<file path="config.mk">
export PLATFORM = ihp-sg13g2
export DESIGN_NAME = seq_pattern_tx_flat
export DESIGN_NICKNAME = d
export VERILOG_FILES = /design/src/rtl/seq_pattern_tx_if.sv /design/src/rtl/seq_pattern_tx.sv /design/src/flat_wrapper.sv
export SDC_FILE = /design/constraint.sdc
export NUM_CORES = 1
export LEC_CHECK = 0
export BUFFER_PORTS_ARGS = -buffer_cell sg13g2_buf_2
export CAP_MARGIN = 20
export CORE_MARGIN = 20
export CORE_UTILIZATION = 55
export CTS_CLUSTER_SIZE = 5
export DETAILED_ROUTE_END_ITERATION = 10
export GPL_ROUTABILITY_DRIVEN = 0
export PLACE_DENSITY = 0.84
export SYNTH_ARGS = -nofsm -noshare
export SYNTH_HDL_FRONTEND = slang
export SYNTH_SLANG_ARGS = --single-unit
</file>
<file path="constraint.sdc">
create_clock -name clk -period 1.1 [get_ports clk]
set_clock_uncertainty 0.05 [all_clocks]
set_input_delay 0.33 -clock clk [delete_from_list [all_inputs] [get_ports clk]]
set_output_delay 0.33 -clock clk [all_outputs]
set_load 0.005 [all_outputs]
</file>
<file path="src/rtl/seq_pattern_tx_if.sv">
// Request/stream interface of the serial pattern transmitter.
//   master : requester side that drives start/pattern/repeat_cnt/gap and observes the stream
//   slave  : transmitter side that samples the request and drives x/x_valid/busy/done
// The repeat count is carried on repeat_cnt because "repeat" is a reserved word.
interface seq_pattern_tx_if #(
  parameter int unsigned W     = 4,
  parameter int unsigned CNT_W = 4,
  parameter int unsigned GAP_W = 3
) ();
  logic             start;
  logic [W-1:0]     pattern;
  logic [CNT_W-1:0] repeat_cnt;
  logic [GAP_W-1:0] gap;
  logic             x;
  logic             x_valid;
  logic             busy;
  logic             done;

  modport master (
    output start, pattern, repeat_cnt, gap,
    input  x, x_valid, busy, done
  );

  modport slave (
    input  start, pattern, repeat_cnt, gap,
    output x, x_valid, busy, done
  );
endinterface

</file>
<file path="src/rtl/seq_pattern_tx.sv">
// Serial pattern transmitter: captures a W-bit pattern on start and shifts it out
// MSB-first on x, repeating it repeat_cnt times (0 acts as 1) with gap idle cycles
// between repetitions.
// Ports:
//   clk    : rising-edge clock
//   reset  : asynchronous active-high reset
//   bus    : seq_pattern_tx_if.slave
//            start/pattern/repeat_cnt/gap in, x/x_valid/busy/done out (all registered)
module seq_pattern_tx #(
  parameter int unsigned W     = 4,
  parameter int unsigned CNT_W = 4,
  parameter int unsigned GAP_W = 3
) (
  input  logic              clk,
  input  logic              reset,
  seq_pattern_tx_if.slave   bus
);

  localparam int unsigned IDX_W = (W > 1) ? $clog2(W) : 1;
  localparam logic [IDX_W-1:0] LAST_IDX = IDX_W'(W - 1);

  typedef enum logic [1:0] {
    IDLE,
    SEND,
    GAP,
    DONE
  } state_t;

  state_t           state;
  logic [W-1:0]     shreg;      // current bit is always at the MSB
  logic [W-1:0]     pat_q;      // captured pattern, used to reload on repeats
  logic [IDX_W-1:0] bit_idx;
  logic [CNT_W-1:0] reps_left;
  logic [GAP_W-1:0] gap_q;
  logic [GAP_W-1:0] gap_cnt;

  // Single-process FSM with registered outputs.
  always_ff @(posedge clk or posedge reset) begin
    if (reset) begin
      state       <= IDLE;
      shreg       <= '0;
      pat_q       <= '0;
      bit_idx     <= '0;
      reps_left   <= '0;
      gap_q       <= '0;
      gap_cnt     <= '0;
      bus.x       <= 1'b0;
      bus.x_valid <= 1'b0;
      bus.busy    <= 1'b0;
      bus.done    <= 1'b0;
    end else begin
      unique case (state)
        IDLE: begin
          bus.done <= 1'b0;
          if (bus.start) begin
            pat_q       <= bus.pattern;
            shreg       <= bus.pattern;
            reps_left   <= (bus.repeat_cnt == '0) ? CNT_W'(1) : bus.repeat_cnt;
            gap_q       <= bus.gap;
            bit_idx     <= LAST_IDX;
            bus.x       <= bus.pattern[W-1];
            bus.x_valid <= 1'b1;
            bus.busy    <= 1'b1;
            state       <= SEND;
          end
        end

        SEND: begin
          if (bit_idx != '0) begin
            shreg   <= shreg << 1;
            bus.x   <= shreg[W-2];
            bit_idx <= bit_idx - IDX_W'(1);
          end else if (reps_left > CNT_W'(1)) begin
            reps_left <= reps_left - CNT_W'(1);
            shreg     <= pat_q;
            if (gap_q == '0) begin
              // Back-to-back repetition: next pattern's MSB follows immediately.
              bus.x       <= pat_q[W-1];
              bus.x_valid <= 1'b1;
              bit_idx     <= LAST_IDX;
            end else begin
              bus.x       <= 1'b0;
              bus.x_valid <= 1'b0;
              gap_cnt     <= gap_q;
              state       <= GAP;
            end
          end else begin
            bus.x       <= 1'b0;
            bus.x_valid <= 1'b0;
            bus.busy    <= 1'b0;
            bus.done    <= 1'b1;
            state       <= DONE;
          end
        end

        GAP: begin
          // gap_cnt starts at gap, so the GAP state spans exactly gap cycles.
          gap_cnt <= gap_cnt - GAP_W'(1);
          if (gap_cnt == GAP_W'(1)) begin
            bus.x       <= pat_q[W-1];
            bus.x_valid <= 1'b1;
            bit_idx     <= LAST_IDX;
            state       <= SEND;
          end
        end

        DONE: begin
          bus.done <= 1'b0;
          state    <= IDLE;
        end

        default: begin
          bus.x       <= 1'b0;
          bus.x_valid <= 1'b0;
          bus.busy    <= 1'b0;
          bus.done    <= 1'b0;
          state       <= IDLE;
        end
      endcase
    end
  end

endmodule

</file>
<file path="src/flat_wrapper.sv">
// flat-port wrapper written by rule: the top's interface ports become plain ports
module seq_pattern_tx_flat 
#(
  parameter int unsigned W     = 4,
  parameter int unsigned CNT_W = 4,
  parameter int unsigned GAP_W = 3
)
  (clk, reset, bus_start, bus_pattern, bus_repeat_cnt, bus_gap, bus_x, bus_x_valid, bus_busy, bus_done);
  seq_pattern_tx_if #(.W(W), .CNT_W(CNT_W), .GAP_W(GAP_W)) bus_i ();
  input  logic clk;
  input  logic reset;
  input wire logic [$bits(bus_i.start)-1:0] bus_start;
  input wire logic [$bits(bus_i.pattern)-1:0] bus_pattern;
  input wire logic [$bits(bus_i.repeat_cnt)-1:0] bus_repeat_cnt;
  input wire logic [$bits(bus_i.gap)-1:0] bus_gap;
  output wire logic [$bits(bus_i.x)-1:0] bus_x;
  output wire logic [$bits(bus_i.x_valid)-1:0] bus_x_valid;
  output wire logic [$bits(bus_i.busy)-1:0] bus_busy;
  output wire logic [$bits(bus_i.done)-1:0] bus_done;
  assign bus_i.start = bus_start;
  assign bus_i.pattern = bus_pattern;
  assign bus_i.repeat_cnt = bus_repeat_cnt;
  assign bus_i.gap = bus_gap;
  assign bus_x = bus_i.x;
  assign bus_x_valid = bus_i.x_valid;
  assign bus_busy = bus_i.busy;
  assign bus_done = bus_i.done;
  seq_pattern_tx #(.W(W), .CNT_W(CNT_W), .GAP_W(GAP_W)) u_core (.clk(clk), .reset(reset), .bus(bus_i));
endmodule
</file>
# Word-level counts from Yosys, hierarchy flattened
# Cells that the tools add are included.
# word_totals
regBits	25
inputBits	14
output_inout_bits	4
# op_classes
addsub	3
n_lt_le_gt_ge	1
n_eq_ne	13
muxes	43
reduce_logical	19
# op_table
op	n
$mux 2	10
$reduce_and 4->1	5
$mux 3	6
$mux 4	4
$mux 1	14
$pmux 3 s2	2
$reduce_and 3->1	3
$ne 2x2->1 const B	4
$pmux 2 s4	1
$pmux 4 s2	1
$reduce_bool 2->1	4
$ne 3x1->1 const B	2
$pmux 1 s3	2
$pmux 2 s3	1
$reduce_and 5->1	1
$eq 2x2->1 const B	2
$gt 4x1->1 const B	1
$logic_not 4->1	1
$ne 2x1->1 const B	2
$pmux 1 s2	2
$sub 4x1->4 const B	1
$eq 3x1->1 const B	1
$logic_not 3->1	1
$ne 3x3->1 const B	1
7 further kinds	7

# Logic depth before layout (Yosys ltp)
# Gate-level depths: netlist of the first run.
# logic_depth
depth_word	5
mapped_depth	6

# Worst setup path before layout of the first run
# No wires, ideal clock.
# synth_path
kind	reg2reg
start	register u_core.state[0]
end	register u_core.shreg[1]
arrival_time_ps	762
t_required_ps	928
setup_slack_ps	166
stages_incl_launch_ff	6
period_less_slack_ps	934
path_cell_list	dfrbpq_1 buf_8 nor2b_2 buf_8 mux2_1 mux2_1
# synth_via
elab_chain_len	3
word_cells_on_any_way	7
classes_between	3 x eq/ne; 1 x mux; 3 x reduce/logical
# synth_rtl
element	line	rtl
start: declaration	seq_pattern_tx.sv:29	state_t state;
start signal: assignment	seq_pattern_tx.sv:40	state <= IDLE;
start signal: assignment	seq_pattern_tx.sv:64	state <= SEND;
start signal: assignment	seq_pattern_tx.sv:85	state <= GAP;
$eq 2x1->1 or $logic_not 2->1 (tied branches)	seq_pattern_tx.sv:52	unique case (state)
$ne 3x1->1 (no source line), or another cell as far along	--	
$reduce_and 3->1 (no source line)	--	
end signal: assignment	seq_pattern_tx.sv:57	shreg <= bus.pattern;
end signal: assignment	seq_pattern_tx.sv:70	shreg <= shreg << 1;
end signal: assignment	seq_pattern_tx.sv:75	shreg <= pat_q;
end: declaration	seq_pattern_tx.sv:30	logic [W-1:0] shreg;
# Several ways; a longest one is shown, not always the timed one.
# A chain may end at the register's enable or synchronous reset.

# Worst setup path after layout of the first run
# layout_path
start	register u_core.state[0]
end	register, netlist name u_core.bus.x
# layout_via
elab_chain_len	3
word_cells_on_any_way	8
classes_between	4 x eq/ne; 1 x mux; 3 x reduce/logical
# layout_rtl
element	line
$eq 2x2->1, or another cell as far along	seq_pattern_tx.sv:52
$ne 2x1->1 (no source line), or another cell as far along	--
$reduce_and 3->1 (no source line)	--
# Several ways; a longest one is shown, not always the timed one.

==> flow_summary.toml, run 1 <==
[run_status]
status = "finished, final reports clean"

[global_route]
grtUsagemetal3_pct = 8.423
busiest_layer = "Metal2"
antenna_found_initial = 0
metal2_usage_pct = 16.02
grt_max_degree = 9
grt_pass1_vias = 1269
grtUsagemetal4_pct = 0
grt_usage_pct = 5.853
grt_pass1_wl_mm = 7.848
overflow = 0

[worst_setup_path]
max_stage_delay_ps = 220
regToRegSetupSlack_ps = 40
cp.arrival_ps = 1090
cp_cell_sequence = "buf_2, nand2b_2, nor4_2, nor2_2, mux2_1"
critPathLaunchType = "flip-flop"
cp_slowest_cell = "dfrbpq_2"
worst_r2r_startpoint = "u_core.state[0]"
required_ps = 1130
rr_worst_depth = 5
rr_endpoint = "u_core.bus.x"
crit_path_max_fanout = 5
critical_path_class = "reg -> reg"
crit_path_end_kind = "flip-flop"

[clocking]
clk_pin_slew_ps = 70
cts_max_level = 2
clock-root-buffer = "buf_2"
numClockSinks = 25
cts_max_path_buffers = 2
clock_latency_ps = 200
cts_made_buffers = 5
cts_tree = "built"

[timing]
finalHoldViolCount = 0
setup-violations-final = 0
maxSlewViolCount = 0
drv_fanout = 0
worst_pin_slew_ps = 256.4
finalCritPeriodShare_pct = 96.40
period_needed_ps = 1060
slew_headroom_pct = 89.77
hold_ws_ps = 250.6
max_freq_mhz = 943.0

[floorplan]
die_h_um = 108.5
core_sq_mm = 0.004380
die_w_um = 108.5
ios = 18
nWellTaps = 0
rows = 17
initial_core_util_pct = 58.99
die_area_sq_mm = 0.01178

[worst_hold_path]
hp-start = "u_core.bus.x_valid"
min_to = "u_core.bus.x_valid"
min_path_cells = 2
hold_class = "reg -> reg"

[run]
drv_cap = 0

[synth]
synth.distinct_cells = 33
ys_ff_latch = 25
synth_most_common_cell = "dfrbpq_1"
synth_area_leader_cell = "dfrbpq_1"
synth.area.top_cells = "dfrbpq_1, mux2_1, o21ai_1"
syn_avg_cell_area_sq_um = 17.46
synth.top_cells.by_count = "dfrbpq_1, mux2_1, o21ai_1"
syn_nets = 162
synthFlopType = "dfrbpq_1"
yosysSeqAreaShare_pct = 47.41
synth_top_area_share_pct = 47.41
ys_warn_count = 1
syn_inst = 148
synth_area_sq_mm = 0.002584

[layout]
regArea_sq_mm = 0.001228
fillers = 209
multi_input_area_sq_mm = 0.001207
diodes = 0
fin_nets = 204
drive_above_1_share_pct = 21.99
areaGrowthSynthToFinish_pct = 12.43
postLayoutCellArea_sq_mm = 0.002905

[pwr]
powerDensity_mw_per_mm2 = 1376
p_leak_nw = 110.8
vdd_drop_max_uv = 7946

[placement]
place_hpwl_mm = 3.804
placed_cell_area_sq_mm = 0.002791
port_buffers = 17

[routing]
via_per_inst = 6.675
drtIter0Drc = 155
dr.pass1.iters = 4
drt-total-wl_mm = 4.912
drtAntennaViolNets = 0
wl_per_cell_um = 25.72
via_count = 1275
drc_errors = 0
## worst max path at each step
stage / from / endpoint / slack [ps] / cells past startpoint
floorplan: reset / u_core.bit_idx[0] / 80 / 1
global placement: bus_start / u_core.shreg[1] / 50 / 5
detailed placement: bus_start / u_core.shreg[1] / 10 / 5
CTS: u_core.state[1] / u_core.gap_cnt[2] / 6 / 5
global route: u_core.state[1] / u_core.state[1] / -20 / 6
finish: u_core.state[0] / u_core.bus.x / 40 / 5
## flip-flops by register name, summed over array words and instances (netlist names)
name and flops:
u_core.bus.x_valid 1, u_core.bit_idx 2, u_core.gap_q 3, u_core.gap_cnt 3, u_core.state 2, u_core.bus.x 1, u_core.bus.busy 1, u_core.shreg 3
u_core.bus.done 1, u_core.reps_left 4, u_core.pat_q 4
## cells in the final DEF (no fill, tap or decap)
| cell type | instances |
|---|---|
| a21o_1 | 5 |
| a21oi_1 | 6 |
| a221oi_1 | 3 |
| a22oi_1 | 5 |
| and2_1 | 1 |
| and3_1 | 1 |
| buf_1 | 16 |
| buf_2 | 28 |
| buf_4 | 1 |
| dfrbpq_1 | 23 |
| dfrbpq_2 | 2 |
| inv_1 | 13 |
| inv_2 | 2 |
| mux2_1 | 16 |
| nand2_1 | 8 |
| nand2_2 | 1 |
| nand2b_1 | 4 |
| nand2b_2 | 1 |
| nand3_1 | 7 |
| nand3b_1 | 1 |
| nand4_1 | 2 |
| nor2_1 | 7 |
| nor2_2 | 2 |
| nor2b_1 | 1 |
| nor2b_2 | 1 |
| nor3_1 | 6 |
| nor3_2 | 2 |
| nor4_1 | 1 |
| nor4_2 | 1 |
| o21ai_1 | 16 |
| or2_1 | 2 |
| or3_1 | 3 |
| or4_2 | 1 |
| xnor2_1 | 2 |
## critical path, delay by kind of cell (launching register included)
family / cells / cell delay [ps]
mux: 1 / 140
buf+inv: 1 / 100
flops: 1 / 220
simple gates: 3 / 420
## power breakdown
part	internal, mW	switching [mW]
clock	0.0998	0.192
sequential	1.83	0.239
combinational	0.807	0.833
total	2.73	1.26
## repair_timing
item / 4_1_cts / 5_1_grt
hold buffers: 0 / 0
endpoints found under the setup margin: 0 / 11
gates resized for setup: 0 / 5
setup buffers: 0 / 4
## routing by layer
metal / routed length (um) / part of all wire (%)
Metal4: 257 / 5.2
Metal5: 0 / 0
Metal3: 1973 / 40
Metal2: 2680 / 55
## final cells by class
type                    instances  share of cell area, %
clock buffers                   5                  1.562
clock inverters                 3                 0.5621
inverters                      12                  2.374
multi-input cells             106                  41.54
flip-flops and latches         25                  42.29
repair buffers                 40                  11.68
## kinds of logic after synthesis
family	count (synthesis)	share of synthesized area, %
xor+xnor	2	1.124
compound gates	35	13.97
flops	25	47.41
simple gates	53	19.95
buf+inv	17	6.321
mux	16	11.24
## metrics by stage
step                      setup slack [ps]  std cells  power [mW]  util (%)  TNS [ps]
after floorplan                      82.86        148       3.268         -         0
after detailed placement             10.94        179       3.629     63.71         0
final                                39.60        191       3.998     66.32         0
after global routing                -24.76        191       4.221     66.32    -56.13
after CTS                            5.517        187       3.919     65.12         0
after global placement               54.41        179       3.538     63.71         0
(Power assumes the default switching activity.)
==> run 2: changes to the inputs <==
--- a/config.mk
+++ b/config.mk
@@ -13,6 +13,7 @@
 export DETAILED_ROUTE_END_ITERATION = 10
 export GPL_ROUTABILITY_DRIVEN = 0
 export PLACE_DENSITY = 0.84
+export SETUP_SLACK_MARGIN = 0.05
 export SYNTH_ARGS = -nofsm -noshare
 export SYNTH_HDL_FRONTEND = slang
 export SYNTH_SLANG_ARGS = --single-unit
==> flow_summary.toml, run 2 (same netlist as run 1, synthesis figures left out) <==
[run_status]
status = "finished, final reports clean"

[global_route]
antenna_found_initial = 0
grt_usage_pct = 5.905
grt_pass1_wl_mm = 7.905
grt_max_degree = 9
grt_pass1_vias = 1287
overflow = 0

[routing]
wl_metal2_mm = 2.753
wl_per_cell_um = 25.84
route.metal4.wl_um = 310
drtAntennaViolNets = 0
via_per_inst = 6.813
drtIter0Drc = 159
wl_metal3_mm = 2.051
drt-total-wl_mm = 5.116
drc_errors = 0
via_count = 1349
dr.pass1.iters = 4

[layout]
largestRegisters = "u_core.pat_q x4, u_core.reps_left x4"
fin_nets = 211
fin_cells = 198
fillers = 199
layout_common_cells = "buf_2, dfrbpq_1, buf_1"
drive_above_1_share_pct = 26.26
multi_input_area_sq_mm = 0.001219
diodes = 0
regArea_sq_mm = 0.001232
areaGrowthSynthToFinish_pct = 15.94
utilization_pct = 68.39
final_common_cell = "buf_2"

[timing]
tns_ps = 0
period_needed_ps = 1042
rsz0062_at_grt = "yes"
maxSlewViolCount = 0
finalHoldViolCount = 0
max_freq_mhz = 959.6
setup-violations-final = 0
hold_ws_ps = 246.9
drv_fanout = 0
finalCritPeriodShare_pct = 94.74
worst_pin_slew_ps = 212.0
slew_headroom_pct = 91.54

[clocking]
clock-root-buffer = "buf_2"
cts_tree = "built"
cts_max_level = 2
cts_made_buffers = 5
cts_max_path_buffers = 2
clock_latency_ps = 210
clk_pin_slew_ps = 70
numClockSinks = 25
ctsHoldBuffers = 0

[worst_setup_path]
crit_path_end_kind = "flip-flop"
cp_slowest_cell = "dfrbpq_2"
critPathBufInv = 2
critPathLaunchType = "flip-flop"
regToRegSetupSlack_ps = 60
max_stage_delay_ps = 220
required_ps = 1140
critical_path.top_delay_family = "flip-flops"
rr_endpoint = "u_core.bus.x"
cp_cell_sequence = "buf_8, buf_2, xnor2_1, a22oi_1, nand3_1, mux2_1"
rr_worst_depth = 6
critical_path_class = "reg -> reg"
crit_path_max_fanout = 5
worst_r2r_startpoint = "u_core.state[0]"
cp.arrival_ps = 1080

[worst_hold_path]
min_to = "u_core.bus.x_valid"
hp-start = "u_core.bus.x_valid"
min_path_cells = 2
hold_class = "reg -> reg"

[placement]
place_hpwl_mm = 3.804
port_buffers = 17
place_inst = 179

[floorplan]
die_w_um = 108.5
nWellTaps = 0
initial_core_util_pct = 58.99
die_h_um = 108.5
ios = 18
rows = 17
die_area_sq_mm = 0.01178
core_sq_mm = 0.004380

[pwr]
pwr-share-clk_pct = 7.1
vdd_drop_max_uv = 8730
seqPwrFrac_pct = 50.2
powerDensity_mw_per_mm2 = 1379
p_int_mw = 2.824
finalPower_mw = 4.131
switching_power_mw = 1.307
pwr-share-comb_pct = 42.6
p_leak_nw = 107.3
p_sw_share_pct = 31.64

[run]
drv_cap = 0
-- run 2: power groups by stage --
stage | registers (mW) | logic (mW) | clock network (mW)
floorplan | 2.01 | 1.26 | 0
global placement | 2.07 | 1.47 | 0
detailed placement | 2.09 | 1.54 | 0
CTS | 2.07 | 1.61 | 0.300
global route | 2.12 | 1.91 | 0.326
finish | 2.08 | 1.76 | 0.294
-- run 2: how the worst max path moves through the flow --
stage                           start                  end  slack [ps]  depth (start not counted)
floorplan                       reset    u_core.bit_idx[0]          80                          1
global placement            bus_start      u_core.shreg[1]          50                          5
detailed placement          bus_start      u_core.shreg[1]          10                          5
CTS                 u_core.bit_idx[0]  u_core.reps_left[0]          50                          4
global route          u_core.state[0]         u_core.bus.x           6                          6
finish                u_core.state[0]         u_core.bus.x          60                          6
-- run 2: per-layer routing --
metal | up-vias | global-route usage [%] | share of wire, %
Metal5 | - | 0 | 0
Metal4 | 0 | 0 | 6.1
Metal3 | 71 | 8.572 | 40
Metal2 | 629 | 16.06 | 54
Metal1 | 649 | - | -
-- run 2: tightest hold or removal path, delay by kind of cell (launching register included) --
| kind | cells | cell delay, ps |
|---|---|---|
| compound gates | 1 | 50 |
| flops | 1 | 190 |
| buf+inv | 1 | 30 |
-- run 2: cell type report --
type | instances | share of cell area, %
Clock buffer | 5 | 1.514
Clock inverter | 3 | 0.5451
Inverter | 12 | 2.302
Multi-Input combinational cell | 106 | 40.70
Sequential cell | 25 | 41.13
Timing Repair Buffer | 47 | 13.81
-- run 2: what timing repair did --
action | 4_1_cts | 5_1_grt
pin swaps | 2 | 8
setup buffers | 4 | 7
setup endpoints to repair | 7 | 13
resized for setup | 5 | 9
-- run 2: stage by stage --
step | worst slack, ps | area (sq um)
after floorplan | 82.86 | 2584
after global placement | 54.41 | 2791
after detailed placement | 10.94 | 2791
after CTS | 50.26 | 2905
after global routing | 5.944 | 2996
final | 57.89 | 2996
==> run 3: changes to the inputs <==
--- a/config.mk
+++ b/config.mk
@@ -5,6 +5,7 @@
 export SDC_FILE = /design/constraint.sdc
 export NUM_CORES = 1
 export LEC_CHECK = 0
+export ABC_AREA = 1
 export BUFFER_PORTS_ARGS = -buffer_cell sg13g2_buf_2
 export CAP_MARGIN = 20
 export CORE_MARGIN = 20
@@ -12,7 +13,7 @@
 export CTS_CLUSTER_SIZE = 5
 export DETAILED_ROUTE_END_ITERATION = 10
 export GPL_ROUTABILITY_DRIVEN = 0
-export PLACE_DENSITY = 0.84
+export PLACE_DENSITY = 0.78
 export SETUP_SLACK_MARGIN = 0.05
 export SYNTH_ARGS = -nofsm -noshare
 export SYNTH_HDL_FRONTEND = slang
==> flow_summary.toml, run 3 <==
[run_status]
status = "finished, final reports clean"

[timing]
setup-violations-final = 0
rsz0062_at_grt = "yes"
worst_pin_slew_ps = 212.3
finalHoldViolCount = 0
slew_headroom_pct = 91.53
max_freq_mhz = 979.8
tns_ps = 0
period_needed_ps = 1021
maxSlewViolCount = 0
drv_fanout = 0
finalCritPeriodShare_pct = 92.78

[synth]
ys_warn_count = 1
synth.distinct_cells = 22
synthFlopType = "dfrbpq_1"
synth.area.top_cells = "dfrbpq_1, nand2_1, nor2_1"
syn_nets = 184
synth.top_cells.by_count = "nand2_1, dfrbpq_1, inv_1"
synth_area_sq_mm = 0.002439
syn_inst = 170
syn_avg_cell_area_sq_um = 14.34
synth_top_area_share_pct = 50.22
synth_most_common_cell = "nand2_1"
yosysSeqAreaShare_pct = 50.22
ys_ff_latch = 25
synth_area_leader_cell = "dfrbpq_1"

[routing]
drt-total-wl_mm = 4.466
dr.pass1.iters = 4
drtAntennaViolNets = 0
via_count = 1235
via_per_inst = 5.744
wl_per_cell_um = 20.77
drtIter0Drc = 82
drc_errors = 0

[pwr]
vdd_drop_max_uv = 11400
p_leak_nw = 85.32
powerDensity_mw_per_mm2 = 1274
finalPower_mw = 3.606

[clocking]
clk_pin_slew_ps = 70
numClockSinks = 25
clock_latency_ps = 200
cts_tree = "built"
cts_max_path_buffers = 2
cts_max_level = 2
cts_made_buffers = 5
clock-root-buffer = "buf_2"

[run]
drv_cap = 0

[floorplan]
core_sq_mm = 0.004006
ios = 18
die_w_um = 106.6
initial_core_util_pct = 60.87
die_area_sq_mm = 0.01136
rows = 16
die_h_um = 106.6
nWellTaps = 0

[worst_hold_path]
min_path_cells = 2
hold_class = "reg -> reg"

[global_route]
grt_pass1_vias = 1230
antenna_found_initial = 0
grt_usage_pct = 5.732
overflow = 0
grt_pass1_wl_mm = 7.077
grt_max_degree = 9

[placement]
port_buffers = 17
placed_cell_area_sq_mm = 0.002685
place_hpwl_mm = 3.409
place_inst = 199

[layout]
fin_cells = 215
final_common_cell = "nand2_1"
largestRegisters = "u_core.pat_q x4, u_core.reps_left x4"
postLayoutCellArea_sq_mm = 0.002830
layout_common_cells = "nand2_1, buf_2, dfrbpq_1"
diodes = 0
drive_above_1_share_pct = 20.47
fin_nets = 228
areaGrowthSynthToFinish_pct = 16.07

[worst_setup_path]
crit_path_end_kind = "flip-flop"
cp.arrival_ps = 1060
critical_path_class = "reg -> reg"
critPathLaunchType = "flip-flop"
rr_worst_depth = 10
crit_path_max_fanout = 5
required_ps = 1140
## run 3: cell types whose count changed after synthesis, moves of 4 or more
cell / delta
inv_1: +8
nand2_2: +5
nor2_1: +9
a21oi_1: +4
mux2_1: -11
a21o_1: -5
o21ai_1: -5
nand2_1: +38
## run 3: stage by stage
stage	utilization, %	setup slack [ps]	hold slack, ps
2_1_floorplan	-	82.86	217.7
3_3_place_gp	67.03	64.15	229.3
3_5_place_dp	67.03	29.93	233.8
4_1_cts	69.34	63.16	251.2
5_1_grt	70.65	-6.884	250.1
6_report	70.65	79.38	250.4
## run 3: timing repair
action                                  4_1_cts  5_1_grt
resized for setup                             0        6
setup buffers                                 3        5
pin swaps                                     2        6
endpoints found under the setup margin        5       13
hold buffers                                  0        0
gates cloned                                  0        0
## run 3: power breakdown
| part | total [mW] | switching, mW | internal, mW |
|---|---|---|---|
| registers | 2.00 | 0.187 | 1.81 |
| logic | 1.31 | 0.742 | 0.571 |
| clock network | 0.293 | 0.193 | 0.0999 |
## run 3: cell families after synthesis
group / after synthesis / share of synthesized area, %
compound gates: 23 / 8.703
xor+xnor: 1 / 0.5953
buf+inv: 22 / 5.357
flops: 25 / 50.22
mux: 5 / 3.720
simple gates: 94 / 31.40
## run 3: routing by layer
| layer | GRT usage [%] | routed length, um |
|---|---|---|
| Metal3 | 8.981 | 1878 |
| Metal4 | 0 | 136 |
| Metal5 | 0 | 4 |
| Metal2 | 14.67 | 2446 |
## run 3: layout make-up
cell class | instances | area [sq um]
repair buffers | 38 | 323.0
clock inverters | 3 | 16.33
fillers | 213 | 1176
clock buffers | 5 | 45.36
flip-flops and latches | 25 | 1228
multi-input cells | 123 | 1094
inverters | 21 | 123.4
## run 3: final timing paths
path / slack (ps) / to / start
min reg2reg: 250 / u_core.bus.x_valid / u_core.bus.x_valid
max: 80 / u_core.bit_idx[0] / u_core.state[0]
max reg2reg: 80 / u_core.bit_idx[0] / u_core.state[0]
min in group asynchronous: 440 / u_core.pat_q[3] / reset
min: 250 / u_core.bus.x_valid / u_core.bus.x_valid
max in group asynchronous: 350 / u_core.gap_cnt[2] / reset
## run 3: critical path: stages, from the launching register on
cell and delay [ps]:
dfrbpq_2 220, inv_4 30, buf_1 70, nand2_2 30, inv_1 40, nand2_1 60, nand2_1 120, nor2b_2 120
nand2_1 90, nand2_1 40, nand2_1 50
